This design was run with a modified .lib file in place of the original IHP SG13G2 PDK's. Gate delays, capacitances and power were changed (see the excerpt below), so these are not the results of the original IHP SG13G2. The PDK's .lef, .gds and wire RC files are unchanged.

### src/rtl/mips_pkg.sv
// Shared MIPS front-end definitions: the fetch FSM state type and the PC step.
package mips_pkg;

  typedef enum logic [1:0] {
    BOOT = 2'd0,
    RUN  = 2'd1,
    HALT = 2'd2
  } pc_state_t;

  localparam logic [31:0] PC_INCR = 32'd4;

endpackage

### src/rtl/sl2.sv
// Shift-left-by-two: turns a word offset into a byte offset. Bits shifted out are dropped.
module sl2 (
  input  logic [31:0] i_a,
  output logic [31:0] o_y
);

  assign o_y = i_a << 2;

endmodule

### src/rtl/pc_sequencer.sv
// Fetch-stage PC sequencer: next-PC selection (jr > j > taken beq > +4), fetch stall,
// BOOT/RUN/HALT control and saturating branch statistics.
// Optional feature: define PC_MISALIGN_TRAP_EN to halt on a jr to a non-word-aligned target.
module pc_sequencer
  import mips_pkg::*;
#(
  parameter logic [31:0] RESET_PC = 32'h0000_0000,
  parameter int          CNT_W    = 16
) (
  input  logic             clk,
  input  logic             reset,
  input  logic             stall_f,
  input  logic             stall_d,
  input  logic             branch_d,
  input  logic             eq_d,
  input  logic             jump_d,
  input  logic             jr_d,
  input  logic [31:0]      pcplus4_d,
  input  logic [31:0]      signimm_d,
  input  logic [31:0]      rs_d,
  input  logic [25:0]      instr_idx_d,
  output logic [31:0]      pc_f,
  output logic [31:0]      pcplus4_f,
  output logic             flush_d,
  output logic             fetch_valid,
  output logic             halt,
  output logic [CNT_W-1:0] branch_cnt,
  output logic [CNT_W-1:0] taken_cnt
);

  localparam logic [CNT_W-1:0] CNT_ONE = CNT_W'(1);
  localparam logic [CNT_W-1:0] CNT_MAX = '1;

  pc_state_t        r_state;
  logic             r_fetch_valid;
  logic             r_halt;
  logic [31:0]      r_pc;
  logic [CNT_W-1:0] r_branch_cnt;
  logic [CNT_W-1:0] r_taken_cnt;

  logic [31:0] w_imm_sl2;
  logic [31:0] w_branch_tgt;
  logic [31:0] w_jump_tgt;
  logic [31:0] w_jr_tgt;
  logic [31:0] w_target;
  logic        w_dec_go;
  logic        w_taken;
  logic        w_redirect;
  logic        w_trap;

  sl2 u_sl2 (
    .i_a (signimm_d),
    .o_y (w_imm_sl2)
  );

  assign w_branch_tgt = pcplus4_d + w_imm_sl2;
  assign w_jump_tgt   = {pcplus4_d[31:28], instr_idx_d, 2'b00};

  // Decode may act only while running and not stalled.
  assign w_dec_go   = (r_state == RUN) && !stall_d;
  assign w_taken    = w_dec_go && branch_d && eq_d && !jr_d && !jump_d;
  assign w_redirect = w_dec_go && (jr_d || jump_d || (branch_d && eq_d));

`ifdef PC_MISALIGN_TRAP_EN
  assign w_jr_tgt = rs_d;
  assign w_trap   = w_dec_go && jr_d && (rs_d[1:0] != 2'b00);
`else
  assign w_jr_tgt = rs_d & ~32'd3;
  assign w_trap   = 1'b0;
`endif

  // Redirect target by priority: jr, then j, then taken beq.
  always_comb begin
    // NOTE: default assignment first so every path drives w_target and no latch is inferred.
    w_target = w_branch_tgt;
    if (jr_d)        w_target = w_jr_tgt;
    else if (jump_d) w_target = w_jump_tgt;
  end

  // Control FSM with registered status outputs.
  always_ff @(posedge clk or posedge reset) begin
    if (reset) begin
      r_state       <= BOOT;
      r_fetch_valid <= 1'b0;
      r_halt        <= 1'b0;
    end else begin
      // NOTE: non-blocking assignments so all state updates see pre-edge values.
      case (r_state)
        BOOT: begin
          r_state       <= RUN;
          r_fetch_valid <= 1'b1;
          r_halt        <= 1'b0;
        end
        RUN: begin
          if (w_trap) begin
            r_state       <= HALT;
            r_fetch_valid <= 1'b0;
            r_halt        <= 1'b1;
          end
        end
        HALT: begin
          r_state <= HALT;
        end
        default: begin
          r_state       <= BOOT;
          r_fetch_valid <= 1'b0;
          r_halt        <= 1'b0;
        end
      endcase
    end
  end

  // Fetch PC: redirect beats the fetch stall; a trapping jr leaves the PC alone.
  always_ff @(posedge clk or posedge reset) begin
    if (reset) begin
      r_pc <= RESET_PC;
    end else if (w_redirect && !w_trap) begin
      r_pc <= w_target;
    end else if ((r_state == RUN) && !w_redirect && !stall_f) begin
      r_pc <= r_pc + PC_INCR;
    end
  end

  // Saturating branch statistics.
  always_ff @(posedge clk or posedge reset) begin
    if (reset) begin
      r_branch_cnt <= '0;
      r_taken_cnt  <= '0;
    end else begin
      if (w_dec_go && branch_d && (r_branch_cnt != CNT_MAX))
        r_branch_cnt <= r_branch_cnt + CNT_ONE;
      if (w_taken && (r_taken_cnt != CNT_MAX))
        r_taken_cnt <= r_taken_cnt + CNT_ONE;
    end
  end

  assign pc_f        = r_pc;
  assign pcplus4_f   = r_pc + PC_INCR;
  assign flush_d     = w_redirect;
  assign fetch_valid = r_fetch_valid;
  assign halt        = r_halt;
  assign branch_cnt  = r_branch_cnt;
  assign taken_cnt   = r_taken_cnt;

endmodule

### config.mk
export PLATFORM = ihp-sg13g2
export DESIGN_NAME = pc_sequencer
export DESIGN_NICKNAME = d
export VERILOG_FILES = /design/src/rtl/mips_pkg.sv /design/src/rtl/sl2.sv /design/src/rtl/pc_sequencer.sv
export SDC_FILE = /design/constraint.sdc
export NUM_CORES = 1
export LEC_CHECK = 0
export BUFFER_PORTS_ARGS = -buffer_cell sg13g2_buf_2
export CAP_MARGIN = 5
export CORE_MARGIN = 22
export CORE_UTILIZATION = 28
export DETAILED_ROUTE_END_ITERATION = 7
export LIB_FILES = /design/modified/sg13g2_stdcell_typ_1p20V_25C.lib
export PLACE_DENSITY = 0.53
export SYNTH_ARGS = -nofsm -noshare
export SYNTH_HDL_FRONTEND = slang
export SYNTH_SLANG_ARGS = --single-unit
### constraint.sdc
create_clock -name clk -period 3.85 [get_ports clk]
set_input_delay 0.77 -clock clk [delete_from_list [all_inputs] [get_ports clk]]
set_output_delay 0.77 -clock clk [all_outputs]
set_load 0.02 [all_outputs]
### ihp-sg13g2_excerpts/config.mk
# From ihp-sg13g2/config.mk (excerpt)
# The design's config.mk overrides what is set with ?=.
export DONT_USE_CELLS += \
sg13g2_lgcp_1 \
sg13g2_sighold \
sg13g2_slgcp_1 \
sg13g2_dfrbp_2
export CORE_MARGIN ?= 17.5
export PLACE_DENSITY ?= 0.65
export MIN_ROUTING_LAYER    ?= Metal2
export MAX_ROUTING_LAYER    ?= Metal5
### ihp-sg13g2_excerpts/tech.lef
# From ihp-sg13g2/lef/sg13g2_tech.lef (excerpt)
LAYER Metal2
  TYPE ROUTING ;
  DIRECTION VERTICAL ;
  PITCH 0.48 ;
  WIDTH 0.20 ;
END Metal2
LAYER Metal3
  TYPE ROUTING ;
  DIRECTION HORIZONTAL ;
  PITCH 0.42 ;
  WIDTH 0.20 ;
END Metal3
LAYER Metal4
  TYPE ROUTING ;
  DIRECTION VERTICAL ;
  PITCH 0.48 ;
  WIDTH 0.20 ;
END Metal4
LAYER Metal5
  TYPE ROUTING ;
  DIRECTION HORIZONTAL ;
  PITCH 0.42 ;
  WIDTH 0.20 ;
END Metal5
# From ihp-sg13g2/lef/sg13g2_stdcell.lef (excerpt)
SITE CoreSite
  CLASS CORE ;
  SIZE 0.48 BY 3.78 ;
END CoreSite
### ihp-sg13g2_excerpts/setRC.tcl
# From ihp-sg13g2/setRC.tcl (excerpt)
# Resistance in kohm and capacitance in pF, per um of wire. Final timing uses extracted values instead.
set_layer_rc -layer Metal2 -resistance 2.53519E-03 -capacitance 1.69121E-04
set_layer_rc -layer Metal3 -resistance 1.54329E-03 -capacitance 1.82832E-04
set_layer_rc -layer Metal4 -resistance 6.31424E-04 -capacitance 1.66454E-04
set_layer_rc -layer Metal5 -resistance 6.84051E-04 -capacitance 8.57431E-05
set_wire_rc -signal -resistance 2.07259E-03 -capacitance 1.73072E-04
set_wire_rc -clock -resistance 2.48603E-03 -capacitance 1.44812E-04
### ihp-sg13g2_excerpts/modified/cells.lib
/* modified .lib: these are not the original PDK's values */
/* Excerpt of the modified library that the flow read. Cells: for some kinds of gate, the type with
   the most total area after synthesis (run 1). Some cells of the worst setup path after layout (run
   1) are included. Some of that path's arcs have their delay table, with only the index points near
   the path's slews and loads. Of an arc's conditions, only those that set its delay on the path are
   kept. The other tables are samples, cut to their first index points. Other cells, attributes and
   tables are omitted. */
/* /design/modified/sg13g2_stdcell_typ_1p20V_25C.lib (modified) */
library (sg13g2_stdcell_typ_1p20V_25C) {
  delay_model : table_lookup;
  capacitive_load_unit (1,pf);
  leakage_power_unit : "1pW";
  time_unit : "1ns";
  voltage_unit : "1V";
  nom_voltage : 1.2;
  power_lut_template (POWER_7x7ds1) {
    variable_1 : input_transition_time;
    variable_2 : total_output_net_capacitance;
  }
  lu_table_template (TIMING_DELAY_7x7ds1) {
    variable_1 : input_net_transition;
    variable_2 : total_output_net_capacitance;
  }
  power_lut_template (passive_POWER_7x1ds1) {
    variable_1 : input_transition_time;
  }
  cell (sg13g2_a21oi_1) {
    area : 9.072;
    cell_leakage_power : 135.083;
    pin (Y) {
      direction : "output";
      function : "!((A1*A2)+B1)";
      timing () {
        related_pin : "A1";
        timing_sense : negative_unate;
        timing_type : combinational;
        cell_rise (TIMING_DELAY_7x7ds1) {
          index_1 ("0.0186, 0.0966, 0.174");
          index_2 ("0.001, 0.0234, 0.039");
          values ( \
            "0.0628597, 0.239462, 0.360106", \
            "0.0973481, 0.282957, 0.404169", \
            "0.116227, 0.319526, 0.44228" \
          );
        }
      }
    }
    pin (A1) {
      direction : "input";
      capacitance : 0.00271253;
    }
    pin (A2) {
      direction : "input";
      capacitance : 0.00274454;
    }
    pin (B1) {
      direction : "input";
      capacitance : 0.00259046;
    }
  }
  cell (sg13g2_and2_1) {
    area : 9.072;
    cell_leakage_power : 123.849;
    pin (X) {
      direction : "output";
      function : "(A*B)";
    }
    pin (A) {
      direction : "input";
      capacitance : 0.00254256;
    }
    pin (B) {
      direction : "input";
      capacitance : 0.00253612;
    }
  }
  cell (sg13g2_and3_2) {
    area : 12.7008;
    pin (X) {
      direction : "output";
      function : "(A*B*C)";
      timing () {
        related_pin : "C";
        timing_sense : positive_unate;
        timing_type : combinational;
        cell_rise (TIMING_DELAY_7x7ds1) {
          index_1 ("0.0186, 0.0966");
          index_2 ("0.001, 0.0468");
          values ( \
            "0.136262, 0.233174", \
            "0.168986, 0.2662" \
          );
        }
      }
    }
    pin (A) {
      direction : "input";
      capacitance : 0.00255446;
    }
    pin (B) {
      direction : "input";
      capacitance : 0.00252396;
    }
    pin (C) {
      direction : "input";
      capacitance : 0.00252784;
    }
  }
  cell (sg13g2_buf_1) {
    area : 7.2576;
    cell_leakage_power : 104.801;
    pin (X) {
      direction : "output";
      function : "A";
    }
    pin (A) {
      direction : "input";
      capacitance : 0.00196915;
    }
  }
  cell (sg13g2_buf_2) {
    area : 9.072;
    pin (X) {
      direction : "output";
      function : "A";
      timing () {
        related_pin : "A";
        timing_sense : positive_unate;
        timing_type : combinational;
        cell_fall (TIMING_DELAY_7x7ds1) {
          index_1 ("0.0186, 0.0966, 0.174");
          index_2 ("0.001, 0.0468");
          values ( \
            "0.0995078, 0.199786", \
            "0.158646, 0.261043", \
            "0.197527, 0.303028" \
          );
        }
      }
    }
    pin (A) {
      direction : "input";
      capacitance : 0.00227876;
    }
  }
  cell (sg13g2_dfrbpq_1) {
    area : 48.9888;
    cell_leakage_power : 433.939;
    pin (Q) {
      direction : "output";
      function : "IQ";
    }
    pin (CLK) {
      direction : "input";
      capacitance : 0.00332362;
      internal_power () {
        rise_power (passive_POWER_7x1ds1) {
          index_1 ("0.0186, 0.0966, 0.174");
          values ( \
            "0.017233, 0.0166304, 0.0166716" \
          );
        }
      }
    }
    pin (D) {
      direction : "input";
      capacitance : 0.00170354;
    }
    pin (RESET_B) {
      direction : "input";
      capacitance : 0.00610399;
    }
    ff (IQ,IQN) {
      clear : "RESET_B'";
      clocked_on : "CLK";
      next_state : "D";
    }
  }
  cell (sg13g2_dfrbpq_2) {
    area : 50.8032;
    pin (Q) {
      direction : "output";
      function : "IQ";
      timing () {
        related_pin : "CLK";
        timing_sense : non_unate;
        timing_type : rising_edge;
        cell_rise (TIMING_DELAY_7x7ds1) {
          index_1 ("0.0186, 0.0966, 0.174");
          index_2 ("0.001, 0.0468");
          values ( \
            "0.294763, 0.421071", \
            "0.360849, 0.487142", \
            "0.406058, 0.532323" \
          );
        }
      }
    }
    pin (CLK) {
      direction : "input";
      capacitance : 0.00333487;
    }
    pin (D) {
      direction : "input";
      capacitance : 0.00170794;
    }
    pin (RESET_B) {
      direction : "input";
      capacitance : 0.00615686;
    }
    ff (IQ,IQN) {
      clear : "RESET_B'";
      clocked_on : "CLK";
      next_state : "D";
    }
  }
  cell (sg13g2_inv_1) {
    area : 5.4432;
    cell_leakage_power : 73.7137;
    pin (Y) {
      direction : "output";
      function : "!(A)";
      timing () {
        related_pin : "A";
        timing_sense : negative_unate;
        timing_type : combinational;
        cell_rise (TIMING_DELAY_7x7ds1) {
          index_1 ("0.0186, 0.0966, 0.174");
          index_2 ("0.001, 0.0234, 0.039");
          values ( \
            "0.0283793, 0.117158, 0.176829", \
            "0.0549701, 0.175783, 0.237832", \
            "0.0682538, 0.222221, 0.291507" \
          );
        }
      }
    }
    pin (A) {
      direction : "input";
      capacitance : 0.00309685;
    }
  }
  cell (sg13g2_mux2_1) {
    area : 18.144;
    cell_leakage_power : 204.461;
    pin (X) {
      direction : "output";
      function : "(!S*A0)+(S*A1)";
      timing () {
        related_pin : "A0";
        timing_sense : positive_unate;
        timing_type : combinational;
        cell_rise (TIMING_DELAY_7x7ds1) {
          index_1 ("0.0186, 0.0966");
          index_2 ("0.001, 0.0234, 0.039");
          values ( \
            "0.0987584, 0.187037, 0.242526", \
            "0.143152, 0.231846, 0.287456" \
          );
        }
      }
    }
    pin (A0) {
      direction : "input";
      capacitance : 0.00230786;
    }
    pin (A1) {
      direction : "input";
      capacitance : 0.00239423;
    }
    pin (S) {
      direction : "input";
      capacitance : 0.00419176;
    }
  }
  cell (sg13g2_nand2_1) {
    area : 7.2576;
    cell_leakage_power : 97.4947;
    pin (Y) {
      direction : "output";
      function : "!(A*B)";
      internal_power () {
        related_pin : "B";
        rise_power (POWER_7x7ds1) {
          index_1 ("0.0186, 0.0966");
          index_2 ("0.001, 0.0234");
          values ( \
            "0.00304986, 0.00328054", \
            "0.00281134, 0.0030677" \
          );
        }
      }
    }
    pin (A) {
      direction : "input";
      capacitance : 0.00314566;
    }
    pin (B) {
      direction : "input";
      capacitance : 0.00324615;
    }
  }
  cell (sg13g2_nand3_1) {
    area : 9.072;
    pin (Y) {
      direction : "output";
      function : "!(A*B*C)";
      timing () {
        related_pin : "C";
        timing_sense : negative_unate;
        timing_type : combinational;
        cell_fall (TIMING_DELAY_7x7ds1) {
          index_1 ("0.0186, 0.0966");
          index_2 ("0.001, 0.0234, 0.039");
          values ( \
            "0.10973, 0.369625, 0.548051", \
            "0.159154, 0.429625, 0.609007" \
          );
        }
      }
    }
    pin (A) {
      direction : "input";
      capacitance : 0.00313895;
    }
    pin (B) {
      direction : "input";
      capacitance : 0.00328034;
    }
    pin (C) {
      direction : "input";
      capacitance : 0.0032473;
    }
  }
  cell (sg13g2_nor2_1) {
    area : 7.2576;
    cell_leakage_power : 62.1926;
    pin (Y) {
      direction : "output";
      function : "!(A+B)";
    }
    pin (A) {
      direction : "input";
      capacitance : 0.0026758;
    }
    pin (B) {
      direction : "input";
      capacitance : 0.00256877;
    }
  }
  cell (sg13g2_nor3_2) {
    area : 16.3296;
    pin (Y) {
      direction : "output";
      function : "!(A+B+C)";
      timing () {
        related_pin : "C";
        timing_sense : negative_unate;
        timing_type : combinational;
        cell_rise (TIMING_DELAY_7x7ds1) {
          index_1 ("0.0186, 0.0966");
          index_2 ("0.001, 0.0468");
          values ( \
            "0.0768545, 0.420853", \
            "0.115415, 0.469513" \
          );
        }
      }
    }
    pin (A) {
      direction : "input";
      capacitance : 0.00506853;
    }
    pin (B) {
      direction : "input";
      capacitance : 0.00506158;
    }
    pin (C) {
      direction : "input";
      capacitance : 0.00490323;
    }
  }
  cell (sg13g2_o21ai_1) {
    area : 9.072;
    cell_leakage_power : 120.308;
    pin (Y) {
      direction : "output";
      function : "!((A1+A2)*B1)";
      timing () {
        related_pin : "A1";
        timing_sense : negative_unate;
        timing_type : combinational;
        cell_rise (TIMING_DELAY_7x7ds1) {
          index_1 ("0.0186, 0.0966, 0.174");
          index_2 ("0.001, 0.0234, 0.039");
          values ( \
            "0.0768677, 0.257171, 0.380632", \
            "0.109651, 0.294437, 0.418223", \
            "0.130967, 0.32633, 0.450569" \
          );
        }
      }
    }
    pin (A1) {
      direction : "input";
      capacitance : 0.00337155;
    }
    pin (A2) {
      direction : "input";
      capacitance : 0.0033406;
    }
    pin (B1) {
      direction : "input";
      capacitance : 0.00320963;
    }
  }
  cell (sg13g2_or2_1) {
    area : 9.072;
    cell_leakage_power : 133.278;
    pin (X) {
      direction : "output";
      function : "(A+B)";
      timing () {
        related_pin : "A";
        timing_sense : positive_unate;
        timing_type : combinational;
        cell_fall (TIMING_DELAY_7x7ds1) {
          index_1 ("0.174, 0.3294");
          index_2 ("0.001, 0.0234");
          values ( \
            "0.186799, 0.27477", \
            "0.225759, 0.318206" \
          );
        }
      }
    }
    pin (A) {
      direction : "input";
      capacitance : 0.00204906;
    }
    pin (B) {
      direction : "input";
      capacitance : 0.00190661;
    }
  }
  cell (sg13g2_tielo) {
    area : 7.2576;
    cell_leakage_power : 46.2784;
    pin (L_LO) {
      direction : "output";
      function : "0";
    }
  }
  cell (sg13g2_xnor2_1) {
    area : 14.5152;
    cell_leakage_power : 173.343;
    pin (Y) {
      direction : "output";
      function : "!(A^B)";
      timing () {
        related_pin : "B";
        timing_sense : positive_unate;
        timing_type : combinational;
        when : "A";
        cell_fall (TIMING_DELAY_7x7ds1) {
          index_1 ("0.174, 0.3294");
          index_2 ("0.001, 0.0234");
          values ( \
            "0.222051, 0.390831", \
            "0.275108, 0.448585" \
          );
        }
      }
      internal_power () {
        related_pin : "B";
        rise_power (POWER_7x7ds1) {
          index_1 ("0.0186, 0.0966");
          index_2 ("0.001, 0.0234");
          values ( \
            "0.00954559, 0.00950592", \
            "0.00914096, 0.00933014" \
          );
        }
      }
    }
    pin (A) {
      direction : "input";
      capacitance : 0.00489096;
    }
    pin (B) {
      direction : "input";
      capacitance : 0.00442683;
    }
  }
}
(results with the modified .lib)
### Yosys cells after proc, flatten, opt, wreduce, memory -nomap -nowiden

Cells that the tools add are included.

* register bits after elaboration: 67
* latch bits: 0
* bits in writable memories: 0
* ROM bits: 0
* input bits: 130
* memories: 0

* $add $sub $neg: 4
* multiply operators: 0
* divide/modulo/power cells: 0
* $lt $le $gt $ge: 0
* equal/unequal tests: 4
* shift operators: 0
* mux-type cells: 6
* bitwise logic cells: 0
* reduce and logical (&&, ||, !) cells: 21

Operator list (count)
* 32-bit 2-to-1 mux: 4
* 16-bit by 1-bit adder with 16-bit output (second input constant): 2
* 32-bit by 3-bit adder with 32-bit output (second input constant): 1
* 32-bit adder: 1
* 16-bit != test (second input constant): 2
* 1-bit logical AND: 11
* 2-bit case mux with 3 select lines: 1
* 1-bit zero test: 5
* 2-bit by 1-bit == test with 1-bit output (second input constant): 1
* 2-bit == test (second input constant): 1
* 2-bit zero test: 1
* 1-bit logical OR: 2
* 1-bit case mux with 2 select lines: 1
* 2-bit nonzero test: 1
* 2-bit OR reduction: 1

### Longest topological paths before layout

Gate-level depths: netlist (run 1).

* depth in word-level cells: 8
* gate-level depth with buffers: 18

### Hierarchy

Synthesis (run 1) repeated with hierarchy kept, for this count alone.

* cells, all modules: 831
* area, all modules: 10983.8 µm²

Modules (own cells, without submodules)
* pc_sequencer: times used 1, cells each 798, area each 10744.3 µm², seq. area each 3282.2 µm²
* sl2: times used 1, cells each 33, area each 239.5 µm², seq. area each 0.0 µm²

### Worst setup path after synthesis (run 1)

Ideal clock, no wire load.

* path kind: reg-to-output
* start: register r_pc[3] (netlist: pc_f[3])
* end: output pcplus4_f[31]
* data arrival time: 3456 ps
* required time: 3080 ps
* slack: -376 ps
* stages on the path, launching flop included: 16
* cells stage by stage: dfrbpq_1 > buf_8 > nand4_1 > buf_4 > nor3_2 > and2_1 > buf_8 > nand4_1 > or2_1 > buf_4 > nor3_2 > and2_1 > buf_8 > and3_2 > nand3_1 > xnor2_1

* longest elaborated chain between the ends: 1

RTL lines
* start: declaration: RTL line pc_sequencer.sv:37 `logic [31:0] r_pc;`
* start signal: assignment: RTL line pc_sequencer.sv:118 `r_pc <= w_target;`
* start signal: assignment: RTL line pc_sequencer.sv:120 `r_pc <= r_pc + PC_INCR;`
* 32-bit by 3-bit adder with 32-bit output: RTL line pc_sequencer.sv:138 `assign pcplus4_f = r_pc + PC_INCR;`
* end: declaration: RTL line pc_sequencer.sv:23 `output logic [31:0] pcplus4_f,`

Every way passes these cells.

### Worst setup path in the final report (run 1)

* start: register r_pc[7] (netlist: pc_f[7])
* end: output pcplus4_f[31]

The elaborated chain is that of the path after synthesis.

### Cells and area after synthesis (run 1), for the excerpt's cell types

Instances and area
* dfrbpq_1: count 67, area of all instances 3282.2 µm²
* xnor2_1: count 95, area of all instances 1378.9 µm²
* nand2_1: count 96, area of all instances 696.7 µm²
* o21ai_1: count 76, area of all instances 689.5 µm²
* nor2_1: count 65, area of all instances 471.7 µm²
* a21oi_1: count 47, area of all instances 426.4 µm²
* buf_1: count 53, area of all instances 384.7 µm²
* nand3_1: count 30, area of all instances 272.2 µm²
* and2_1: count 26, area of all instances 235.9 µm²
* inv_1: count 28, area of all instances 152.4 µm²
* mux2_1: count 7, area of all instances 127.0 µm²
* or2_1: count 12, area of all instances 108.9 µm²
* buf_2: count 4, area of all instances 36.3 µm²
* nor3_2: count 2, area of all instances 32.7 µm²
* and3_2: count 1, area of all instances 12.7 µm²
* tielo: count 1, area of all instances 7.3 µm²
* types not in the excerpt (18): count 167, area of all instances 2071.7 µm²
* all cells: count 777, area of all instances 10387.1 µm²

### Worst setup path after layout (run 1), arc by arc

With extracted wires. A load is pins plus wire; the timer also models wire resistance, so a delay can differ from the table's value at that load.

* path kind: reg-to-output
* launch clock arrival: 0.4830 ns

Arcs
* dfrbpq_2: timing arc CLK -> Q, edges rise -> rise, wire delay to the input 0.0000 ns, input slew 0.0522 ns, fanout 2, load 0.0094 pF, arc delay 0.3462 ns, output arrival 0.8292 ns
* nand4_1: timing arc D -> Y, edges rise -> fall, wire delay to the input 0.0002 ns, input slew 0.0592 ns, fanout 2, load 0.0095 pF, arc delay 0.3154 ns, output arrival 1.1448 ns
* nor3_2: timing arc A -> Y, edges fall -> rise, wire delay to the input 0.0001 ns, input slew 0.2767 ns, fanout 2, load 0.0114 pF, arc delay 0.2883 ns, output arrival 1.4331 ns
* buf_1: timing arc A -> X, edges rise -> rise, wire delay to the input 0.0001 ns, input slew 0.2293 ns, fanout 1, load 0.0069 pF, arc delay 0.2154 ns, output arrival 1.6487 ns
* and2_1: timing arc A -> X, edges rise -> rise, wire delay to the input 0.0001 ns, input slew 0.0717 ns, fanout 2, load 0.0066 pF, arc delay 0.1151 ns, output arrival 1.7638 ns
* nand4_1: timing arc D -> Y, edges rise -> fall, wire delay to the input 0.0000 ns, input slew 0.0467 ns, fanout 2, load 0.0085 pF, arc delay 0.2917 ns, output arrival 2.0556 ns
* or2_1: timing arc A -> X, edges fall -> fall, wire delay to the input 0.0001 ns, input slew 0.2836 ns, fanout 2, load 0.0125 pF, arc delay 0.2608 ns, output arrival 2.3165 ns
* nor3_2: timing arc C -> Y, edges fall -> rise, wire delay to the input 0.0002 ns, input slew 0.0774 ns, fanout 2, load 0.0103 pF, arc delay 0.1770 ns, output arrival 2.4937 ns
* and2_1: timing arc A -> X, edges rise -> rise, wire delay to the input 0.0002 ns, input slew 0.2254 ns, fanout 2, load 0.0069 pF, arc delay 0.1618 ns, output arrival 2.6557 ns
* and3_2: timing arc C -> X, edges rise -> rise, wire delay to the input 0.0001 ns, input slew 0.0507 ns, fanout 3, load 0.0156 pF, arc delay 0.1805 ns, output arrival 2.8362 ns
* nand3_1: timing arc C -> Y, edges rise -> fall, wire delay to the input 0.0001 ns, input slew 0.0682 ns, fanout 2, load 0.0089 pF, arc delay 0.2354 ns, output arrival 3.0717 ns
* xnor2_1: timing arc B -> Y, edges fall -> fall, wire delay to the input 0.0001 ns, input slew 0.2447 ns, fanout 1, load 0.0034 pF, arc delay 0.2649 ns, output arrival 3.3367 ns
* buf_2: timing arc A -> X, edges fall -> fall, wire delay to the input 0.0000 ns, input slew 0.0996 ns, fanout 1, load 0.0282 pF, arc delay 0.2206 ns, output arrival 3.5573 ns

* data arrival time: 3.5578 ns
* required time: 3.0800 ns
* slack: -0.4778 ns

(results with the modified .lib)
==> results of run 1 <==
-- power breakdown --
part | internal, mW | switching [mW]
registers | 1.64 | 0.0651
clock network | 1.14 | 0.259
logic | 0.407 | 0.366
total | 3.19 | 0.690
-- metal layers --
metal   global-route usage (%)  up-vias  wire, um
Metal1                       -     3298         -
Metal2                    16.1     2605     14900
Metal3                    11.6       66     13600
Metal4                       0        3       665
Metal5                       0        -        24
-- cells by family (layout without fill, tap and decap cells) --
group	count (synthesis)	count (layout)	synth area share, %
AOI/OAI and AO/OA	150	150	14.0
xor gates and xnor gates	140	140	19.6
buffers and inverters	96	445	7.67
DFF	67	67	31.6
muxes	7	7	1.22
other	1	1	0.0699
and+or+nand+nor	316	316	25.9
-- layout make-up --
type / count / area [sq um] / share of cell area, %
Clock buffer: 30 / 938 / 6.68
Inverter: 28 / 158 / 1.12
Timing Repair Buffer: 387 / 3320 / 23.7
Sequential cell: 67 / 3280 / 23.4
Multi-Input combinational cell: 613 / 6330 / 45.1
Tie cell: 1 / 7.26 / 0.0517
-- registers in the layout (all words and copies together), names as in the netlist --
| signal | count |
|---|---|
| r_state | 2 |
| pc_f | 32 |
| fetch_valid | 1 |
| branch_cnt | 16 |
| taken_cnt | 16 |
-- cell usage after synthesis, types with 4 or more instances --
master and instances:
buf_1 53, buf_4 4, or2_1 12, dfrbpq_1 67, nand2_1 96, nor2b_1 7, buf_2 4, nor2_1 65
o21ai_1 76, nor4_1 4, a21o_1 9, xor2_1 45, a21oi_1 47, a22oi_1 10, nor3_1 21, nand4_1 16
and2_1 26, nand2b_1 21, and3_1 8, buf_8 7, xnor2_1 95, a221oi_1 7, nand3_1 30, inv_1 28
mux2_1 7
-- through the flow --
step | std cells | hold slack (ps)
final | 1126 | 501
after global routing | 1126 | 526
after CTS | 1127 | 510
after detailed placement | 1071 | 482
after global placement | 1071 | 473
after floorplan | 777 | 448
-- worst max-delay path, stage by stage, from the launching register on --
cell	delay [ps]
dfrbpq_2	350
nand4_1	320
nor3_2	290
buf_1	220
and2_1	120
nand4_1	290
or2_1	260
nor3_2	180
and2_1	160
and3_2	180
nand3_1	240
xnor2_1	260
buf_2	220
-- how the worst max path moves through the flow --
stage	startpoint	to	depth (start not counted)
finish	pc_f[7]	pcplus4_f[31]	12
global route	pc_f[5]	pcplus4_f[31]	12
CTS	pc_f[2]	pcplus4_f[31]	11
detailed placement	signimm_d[18]	pc_f[27]	15
global placement	signimm_d[18]	pc_f[27]	15
floorplan	pc_f[3]	pcplus4_f[31]	15
-- what timing repair did --
| action | 4_1_cts | 5_1_grt |
|---|---|---|
| endpoints found under the setup margin | 9 | 21 |
| gates resized for setup | 12 | 12 |
| pin swaps | 14 | 6 |
| setup buffers | 27 | 8 |
==> flow_metrics.env, run 1 <==
export IMPL_drt_wl_total_um=29200
export IMPL_reg2reg_slack_ps=210
export IMPL_place_gp_congestion=0.550
export IMPL_cts_tree="built"
export IMPL_synth_cell_area_sq_um=10400
export IMPL_syn_nets=907
export IMPL_initial_core_util_pct=28.6
export IMPL_maxSlewViolCount=0
export IMPL_setup_ws_ps=-478
export IMPL_hold_path_end="r_state[0]"
export IMPL_fill_cells=2461
export IMPL_path_max_fanout=3
export IMPL_fmax_ghz=0.231
export IMPL_mostFrequentLayoutCells="230 x buf_2, 151 x buf_1, 95 x nand2_1, 95 x xnor2_1, 76 x o21ai_1"
export IMPL_peakVddDrop_mv=4.78
export IMPL_slew_headroom_pct=80.7
export IMPL_clockBufferDepth=2
export IMPL_portBuffers=223
export IMPL_clock_sinks=67
export IMPL_path_class="flop to output pin"
export IMPL_cap_violations=0
export IMPL_synth_ff_type="dfrbpq_1"
export IMPL_grt_max_degree=17
export IMPL_final_common_cell="buf_2"
export IMPL_nets=1245
export IMPL_clk_pin_slew_ps=50
export IMPL_skew_ps=9.90
export IMPL_drc_errors=0
export IMPL_num_io_pins=229
export IMPL_n_tap_cell=0
export IMPL_wl_per_cell_um=25.9
export IMPL_die_area_sq_um=56000
export IMPL_overflow=0
export IMPL_hp_class="flop to flop"
export IMPL_synth_seq_cells=67
export IMPL_min_period_ps=4330
export IMPL_fin_area_sq_um=14000
export IMPL_pre_cts_slack_ps=-133
export IMPL_required_ps=3080
export IMPL_dp_final_hpwl_um=24900
export IMPL_htree_levels=4
export IMPL_syn_inst=777
export IMPL_drt_iter0_drc=252
export IMPL_die_h_um=237
export IMPL_grt_usage_pct=6.82
export IMPL_cellPowerDensity_nw_per_um2=276
export IMPL_finalPower_mw=3.88
export IMPL_rsz0062_at_grt="true"
export IMPL_ys_types=34
export IMPL_worst_slew_pin_slew_ps=484
export IMPL_finalHoldViolCount=0
export IMPL_holdPathStages=1
export IMPL_finish_utilization_pct=38.6
export IMPL_clockRootBuffer="buf_8"
export IMPL_cts_buffers=17
export IMPL_hp_start="r_state[1]"
export IMPL_finalSetupViolations=11
export IMPL_placed_area_sq_um=12800
export IMPL_avgSynthCellArea_sq_um=13.4
export IMPL_fin_crit_sh_pct=112
export IMPL_dr_total_vias=5972
export IMPL_grt_pass1_vias=6317
export IMPL_worstPathArrival_ps=3560
export IMPL_diodes=0
export IMPL_grt_pass1_wl_um=42400
export IMPL_status="finished with violations"
export IMPL_yosys_top_cells_area="dfrbpq_1 32%, xnor2_1 13%, nand2_1 6.7%"
export IMPL_num_rows=50
export IMPL_tns_ps=-2700
export IMPL_drive_above_1_share_pct=24.8
export IMPL_synth_warnings=1
export IMPL_end_kind="output pin"
export IMPL_p_leak_nw=1200
export IMPL_insertion_delay_ps=480
export IMPL_drv_fanout=1
export IMPL_reg2reg_depth=16
export IMPL_viasPerCell=5.30
export IMPL_die_w_um=237
export IMPL_cts_hold_buffers=0
export IMPL_violations="max-fanout violations, negative setup slack"
export IMPL_worstReg2RegStart="pc_f[7]"
export IMPL_yosysSeqAreaShare_pct=31.6
export IMPL_drtPass1Iterations=4
export IMPL_design_core_area_sq_um=36400
export IMPL_antenna_found_initial=0
export IMPL_r2r_end="pc_f[30]"
export IMPL_ant_nets=0
export IMPL_area_growth_pct=35.2
export IMPL_critPathLaunchType="flop"
export IMPL_synth_top_area_cell="dfrbpq_1"
export IMPL_yosysTopAreaCellShare_pct=31.6
(Power assumes the default switching activity.)
==> inputs of run 2 (changes only) <==
--- a/config.mk
+++ b/config.mk
@@ -5,13 +5,13 @@
 export SDC_FILE = /design/constraint.sdc
 export NUM_CORES = 1
 export LEC_CHECK = 0
-export BUFFER_PORTS_ARGS = -buffer_cell sg13g2_buf_2
 export CAP_MARGIN = 5
 export CORE_MARGIN = 22
 export CORE_UTILIZATION = 28
 export DETAILED_ROUTE_END_ITERATION = 7
+export DONT_BUFFER_PORTS = 1
 export LIB_FILES = /design/modified/sg13g2_stdcell_typ_1p20V_25C.lib
-export PLACE_DENSITY = 0.53
+export PLACE_DENSITY = 0.46
 export SYNTH_ARGS = -nofsm -noshare
 export SYNTH_HDL_FRONTEND = slang
 export SYNTH_SLANG_ARGS = --single-unit
==> constraint.sdc (replaced) <==
create_clock -name clk -period 3.5 [get_ports clk]
set_input_delay 0.7 -clock clk [delete_from_list [all_inputs] [get_ports clk]]
set_output_delay 0.7 -clock clk [all_outputs]
set_load 0.05 [all_outputs]
(results with the modified .lib)
==> run 2 against run 1 <==
Effect of this change: the run still ends with max-fanout violations, negative setup slack unresolved; worst hold slack worse by 85 ps; critical path depth unchanged; flip-flop and latch count unchanged; non-clock buffer count decreased by 212; largest power group unchanged; combinational power increased by 25%; critical endpoint is now pcplus4_f[30].
==> flow_metrics.env, run 2 (same netlist as run 1, synthesis figures left out) <==
export IMPL_die_w_um=237
export IMPL_skew_ps=6.35
export IMPL_p_leak_nw=1270
export IMPL_portBuffers=0
export IMPL_cts_hold_buffers=0
export IMPL_critPathLaunchType="flop"
export IMPL_setup_ws_ps=-702
export IMPL_reg2reg_depth=15
export IMPL_drt_iter0_drc=189
export IMPL_area_growth_pct=19.1
export IMPL_reg2reg_slack_ps=20
export IMPL_wl_metal2_um=14100
export IMPL_largest_reg_flops=32
export IMPL_crit_slowest_cell="nand4_1"
export IMPL_drt_wl_total_um=28100
export IMPL_wl_per_cell_um=30.7
export IMPL_num_rows=50
export IMPL_cellPowerDensity_nw_per_um2=353
export IMPL_finalHoldViolCount=0
export IMPL_grt_max_degree=59
export IMPL_n_tap_cell=0
export IMPL_worstReg2RegStart="pc_f[9]"
export IMPL_die_h_um=237
export IMPL_insertion_delay_ps=480
export IMPL_nets=1033
export IMPL_slowest_delay_ps=370
export IMPL_clock_sinks=67
export IMPL_hold_path_end="pc_f[0]"
export IMPL_status="finished with violations"
export IMPL_wl_metal4_um=186
export IMPL_drive_above_1_share_pct=9.63
export IMPL_seqPwrFrac_pct=42.4
export IMPL_num_io_pins=229
export IMPL_path_class="flop to output pin"
export IMPL_antenna_found_initial=0
export IMPL_drc_errors=0
export IMPL_fin_crit_sh_pct=120
export IMPL_p_clk_share_pct=35.4
export IMPL_dp_final_hpwl_um=24100
export IMPL_maxSlewViolCount=0
export IMPL_worstPathArrival_ps=3500
export IMPL_design_core_area_sq_um=36400
export IMPL_min_period_ps=4200
export IMPL_crit_chain="nand4_1, nor3_2, and2_1, nand4_1, or2_1, nor3_2, and2_1, and3_2, buf_1, nand2_2, xnor2_1, buf_8"
export IMPL_place_gp_congestion=0.569
export IMPL_clockRootBuffer="buf_8"
export IMPL_drtPass1Iterations=4
export IMPL_drv_fanout=1
export IMPL_p_switching_uw=915
export IMPL_clk_pin_slew_ps=50
export IMPL_cts_buffers=17
export IMPL_switching_share_pct=21.0
export IMPL_ant_nets=0
export IMPL_combPwrFrac_pct=22.2
export IMPL_final_cells=914
export IMPL_end_kind="output pin"
export IMPL_whs_ps=415
export IMPL_cts_tree="built"
export IMPL_dr_wl_metal3_um=13700
export IMPL_worst_slew_pin_slew_ps=784
export IMPL_required_ps=2800
export IMPL_r2r_end="pc_f[30]"
export IMPL_clockBufferDepth=2
export IMPL_rsz0062_at_grt="true"
export IMPL_overflow=0
export IMPL_die_area_sq_um=56000
export IMPL_intPower_mw=3.45
export IMPL_path_max_fanout=3
export IMPL_mostFrequentLayoutCells="137 x buf_1, 95 x xnor2_1, 92 x nand2_1"
export IMPL_holdPathStages=2
export IMPL_fmax_ghz=0.238
export IMPL_diodes=0
export IMPL_viasPerCell=5.81
export IMPL_grt_pass1_wl_um=40500
export IMPL_dp_cells=872
export IMPL_slew_headroom_pct=68.7
export IMPL_grt_usage_pct=6.64
export IMPL_initial_core_util_pct=28.6
export IMPL_peakVddDrop_mv=11.6
export IMPL_cap_violations=0
export IMPL_grt_pass1_vias=5488
export IMPL_finalPower_mw=4.37
export IMPL_hp_class="primary input to flop"
export IMPL_finalSetupViolations=12
export IMPL_violations="max-fanout violations, negative setup slack"
export IMPL_final_common_cell="buf_1"
export IMPL_htree_levels=4
export IMPL_dr_total_vias=5307
export IMPL_pre_cts_slack_ps=-299
export IMPL_hp_start="pcplus4_d[0]"
==> run 2: per-layer routing <==
metal / up-vias / global-route usage [%] / share of wire, %
Metal2: 2396 / 15.1 / 50
Metal4: 0 / 0 / 0.66
Metal1: 2872 / - / -
Metal5: - / 0 / 0
Metal3: 39 / 11.8 / 49
==> run 2: power groups by stage <==
stage | sequential [mW] | combinational, mW | clock, mW
after CTS | 1.85 | 0.969 | 1.57
after floorplan | 2.06 | 0.547 | 0
after detailed placement | 1.88 | 0.919 | 0
final | 1.85 | 0.969 | 1.55
after global routing | 1.86 | 1.05 | 1.61
after global placement | 1.88 | 0.918 | 0
==> run 2: area by class of cell <==
| type | instances | area [sq um] |
|---|---|---|
| Sequential cell | 67 | 3280 |
| Inverter | 28 | 165 |
| Fill cell | 2456 | 24000 |
| Clock buffer | 30 | 938 |
| Multi-Input combinational cell | 613 | 6370 |
| Tie cell | 1 | 7.26 |
| Timing Repair Buffer | 175 | 1610 |
==> run 2: timing repair <==
item / CTS / global route
setup buffers: 7 / 12
pin swaps: 6 / 10
cloned: 0 / 0
gates resized for setup: 32 / 26
setup endpoints to repair: 15 / 31
hold endpoints to repair: 0 / 0
==> run 2: how the worst max path moves through the flow <==
stage                  start       endpoint  slack, ps  depth (start not counted)
2_1_floorplan        pc_f[3]  pcplus4_f[31]      -1290                         15
3_5_place_dp    signimm_d[6]       pc_f[28]       -300                         13
4_1_cts              pc_f[2]  pcplus4_f[31]       -700                         11
5_1_grt             pc_f[12]  pcplus4_f[30]      -1070                         12
3_3_place_gp   signimm_d[18]       pc_f[28]       -320                         13
6_report             pc_f[9]  pcplus4_f[30]       -700                         12
==> run 2: worst max-delay path: cells and delay by family, from the launching register on <==
kind | cells | cell delay [ps]
AND/OR/NAND/NOR | 9 | 1930
flip-flops | 1 | 340
buffers and inverters | 2 | 450
XOR/XNOR | 1 | 300
==> run 2: per-stage QoR <==
stage / instance area, sq um / setup TNS [ps] / util [%]
floorplan: 10400 / -9790 / -
global placement: 11000 / -2110 / 30.2
detailed placement: 11000 / -2510 / 30.2
CTS: 12200 / -4580 / 33.5
global route: 12400 / -9560 / 34.0
finish: 12400 / -4170 / 34.0
==> inputs of run 3 (changes only) <==
--- a/config.mk
+++ b/config.mk
@@ -6,7 +6,7 @@
 export NUM_CORES = 1
 export LEC_CHECK = 0
 export CAP_MARGIN = 5
-export CORE_MARGIN = 22
+export CORE_MARGIN = 25
 export CORE_UTILIZATION = 28
 export DETAILED_ROUTE_END_ITERATION = 7
 export DONT_BUFFER_PORTS = 1
@@ -14,4 +14,5 @@
 export PLACE_DENSITY = 0.46
 export SYNTH_ARGS = -nofsm -noshare
 export SYNTH_HDL_FRONTEND = slang
+export SYNTH_HIERARCHICAL = 1
 export SYNTH_SLANG_ARGS = --single-unit
(results with the modified .lib)
==> run 3 against run 2 <==
Effect of this change: the run still ends with max-fanout violations, negative setup slack unresolved; critical path depth down 1; setup slack gained 230 ps; count of clock-buffer cells in the layout unchanged; utilization fell by 1.2 points; fmax grew 5.8%; flip-flop and latch count unchanged; worst hold slack improved by 15 ps; register-to-register slack gained 250 ps; clock power hardly changed; global-route usage about the same; largest power group unchanged.
==> flow_metrics.env, run 3 <==
export IMPL_clockBufferDepth=2
export IMPL_grt_usage_pct=6.66
export IMPL_hp_class="primary input to flop"
export IMPL_portBuffers=0
export IMPL_n_tap_cell=0
export IMPL_area_growth_pct=16.0
export IMPL_cts_tree="built"
export IMPL_violations="max-fanout violations, negative setup slack"
export IMPL_slowest_delay_ps=330
export IMPL_cp_depth=11
export IMPL_final_common_cell="buf_1"
export IMPL_r2r_end="pc_f[21]"
export IMPL_drc_errors=0
export IMPL_required_ps=2800
export IMPL_fill_cells=2648
export IMPL_status="finished with violations"
export IMPL_synth_ff_type="dfrbpq_1"
export IMPL_finish_utilization_pct=32.8
export IMPL_critPathLaunchType="flop"
export IMPL_min_period_ps=3970
export IMPL_viasPerCell=5.84
export IMPL_drv_fanout=1
export IMPL_yosysMostFrequentCell="nand2_1"
export IMPL_place_gp_congestion=0.572
export IMPL_setup_ws_ps=-473
export IMPL_crit_family="simple AND/OR/NAND/NOR gates"
export IMPL_die_h_um=248
export IMPL_slew_headroom_pct=67.9
export IMPL_clock_sinks=67
export IMPL_synth_top_area_cell="dfrbpq_1"
export IMPL_fin_crit_sh_pct=114
export IMPL_peakVddDrop_mv=6.15
export IMPL_clk_pin_slew_ps=50
export IMPL_synth_seq_cells=67
export IMPL_grt_max_degree=49
export IMPL_end_kind="output pin"
export IMPL_clockRootBuffer="buf_8"
export IMPL_diodes=0
export IMPL_finalPower_mw=4.44
export IMPL_dp_final_hpwl_um=26900
export IMPL_maxSlewViolCount=0
export IMPL_drtPass1Iterations=4
export IMPL_worstPathArrival_ps=3270
export IMPL_overflow=0
export IMPL_final_cells=946
export IMPL_mostFrequentLayoutCells="155 x buf_1, 94 x xnor2_1, 91 x nand2_1"
export IMPL_grt_pass1_vias=5797
export IMPL_cts_buffers=17
export IMPL_ant_nets=0
export IMPL_whs_ps=431
export IMPL_path_max_fanout=2
export IMPL_yosys_top_cells_area="dfrbpq_1 30%, xnor2_1 12%, xor2_1 6.6%"
export IMPL_worstReg2RegStart="pc_f[4]"
export IMPL_die_w_um=248
export IMPL_worst_path_buf_inv=4
export IMPL_cts_hold_buffers=0
export IMPL_dp_cells=897
export IMPL_path_class="flop to output pin"
export IMPL_yosysTopAreaCellShare_pct=29.9
export IMPL_p_leak_nw=1370
export IMPL_drt_iter0_drc=264
export IMPL_htree_levels=4
export IMPL_fmax_ghz=0.252
export IMPL_worst_slew_pin_slew_ps=804
export IMPL_num_io_pins=229
export IMPL_rsz0062_at_grt="true"
export IMPL_initial_core_util_pct=28.3
export IMPL_yosysSeqAreaShare_pct=29.9
export IMPL_largest_reg_flops=32
export IMPL_design_core_area_sq_um=38800
export IMPL_endpoint="pcplus4_f[20]"
export IMPL_reg2reg_slack_ps=270
export IMPL_insertion_delay_ps=490
export IMPL_wl_per_cell_um=32.7
export IMPL_drt_wl_total_um=31000
export IMPL_nets=1065
export IMPL_syn_inst=831
export IMPL_dr_total_vias=5521
export IMPL_finalSetupViolations=13
export IMPL_cp_common_cell="buf_2"
export IMPL_avgSynthCellArea_sq_um=13.2
export IMPL_hp_start="jump_d"
export IMPL_synth_cell_area_sq_um=11000
export IMPL_crit_chain="and4_1, nand4_1, buf_2, nor3_2, buf_2, nand3_1, nor2_2, buf_2, nand2_2, xnor2_1, buf_8"
export IMPL_finalHoldViolCount=0
export IMPL_cap_violations=0
export IMPL_crit_slowest_cell="dfrbpq_1"
export IMPL_die_area_sq_um=61500
export IMPL_reg2reg_depth=12
export IMPL_skew_ps=3.38
export IMPL_antenna_found_initial=0
export IMPL_yosys_top_cells_count="97 x nand2_1, 94 x xnor2_1, 82 x buf_1"
export IMPL_synth_warnings=4
export IMPL_cellPowerDensity_nw_per_um2=349
export IMPL_grt_pass1_wl_um=44800
export IMPL_ys_types=33
export IMPL_num_rows=52
export IMPL_crit_path_start="pc_f[4]"
export IMPL_drive_above_1_share_pct=10.1
-- run 3: cell count changes after synthesis, sizes merged, moves of 5 or more --
| cell | before | now |
|---|---|---|
| nor3 | 23 | 15 |
| buf | 68 | 106 |
| and2 | 26 | 14 |
| nor2 | 65 | 77 |
| a22oi | 10 | 15 |
| xor2 | 45 | 50 |
| nand3 | 30 | 47 |
-- run 3: stage by stage --
| step | worst slack, ps | TNS [ps] | instance area, sq um |
|---|---|---|---|
| detailed placement | -388 | -1080 | 11300 |
| CTS | -544 | -4420 | 12600 |
| global route | -821 | -9400 | 12700 |
| floorplan | -1150 | -8360 | 11100 |
| global placement | -338 | -925 | 11300 |
| finish | -473 | -3290 | 12700 |
-- run 3: logic make-up (layout without fill, tap and decap cells) --
kind of cell | after synthesis | count (layout) | synth area share [%]
mux | 6 | 6 | 1.01
flops | 67 | 67 | 29.9
xor+xnor | 144 | 144 | 19.0
other cells | 2 | 3 | 0.132
simple gates | 321 | 321 | 25.3
buf+inv | 132 | 246 | 10.6
compound gates | 159 | 159 | 14.1
-- run 3: layout make-up --
type	count	area, sq um	share of cell area, %
sequential	67	3280	25.8
tie	3	21.8	0.171
multi-input combinational	630	6570	51.6
clock buffer	30	938	7.36
inverter	26	145	1.14
timing repair buffer	190	1780	13.9
-- run 3: where the power goes --
group / internal [mW] / switching (mW)
Sequential: 1.82 / 0.0634
Clock: 1.26 / 0.298
Combinational: 0.409 / 0.591
Total: 3.49 / 0.952
-- run 3: worst min path at each step --
stage	endpoint	slack [ps]	depth (start not counted)
2_1_floorplan	r_state[0]	450	1
3_3_place_gp	r_state[0]	470	1
3_5_place_dp	r_state[0]	480	1
4_1_cts	pc_f[29]	410	2
5_1_grt	pc_f[10]	420	2
6_report	pc_f[29]	430	2
-- run 3: metal layers --
layer / GRT usage, % / part of all wire [%] / wire length, um
Metal3: 11.8 / 49 / 15200
Metal2: 15.2 / 50 / 15300
Metal5: 0 / 0 / 0
Metal4: 0 / 1.5 / 463
-- run 3: worst reg2reg max path, stage by stage (launching register included) --
cell and delay (ps):
dfrbpq_1 330, and4_1 190, nand4_1 220, buf_2 230, nor3_2 190, buf_2 230
nand3_1 220, buf_1 270, nor3_2 300, nand3_1 290, xnor2_1 280, nand2_1 180
o21ai_1 80
-- run 3: repair_timing --
action / 4_1_cts / 5_1_grt
setup endpoints to repair: 20 / 26
gates resized for setup: 46 / 17
pin swaps: 8 / 18
gates cloned: 0 / 0
setup buffers: 14 / 11
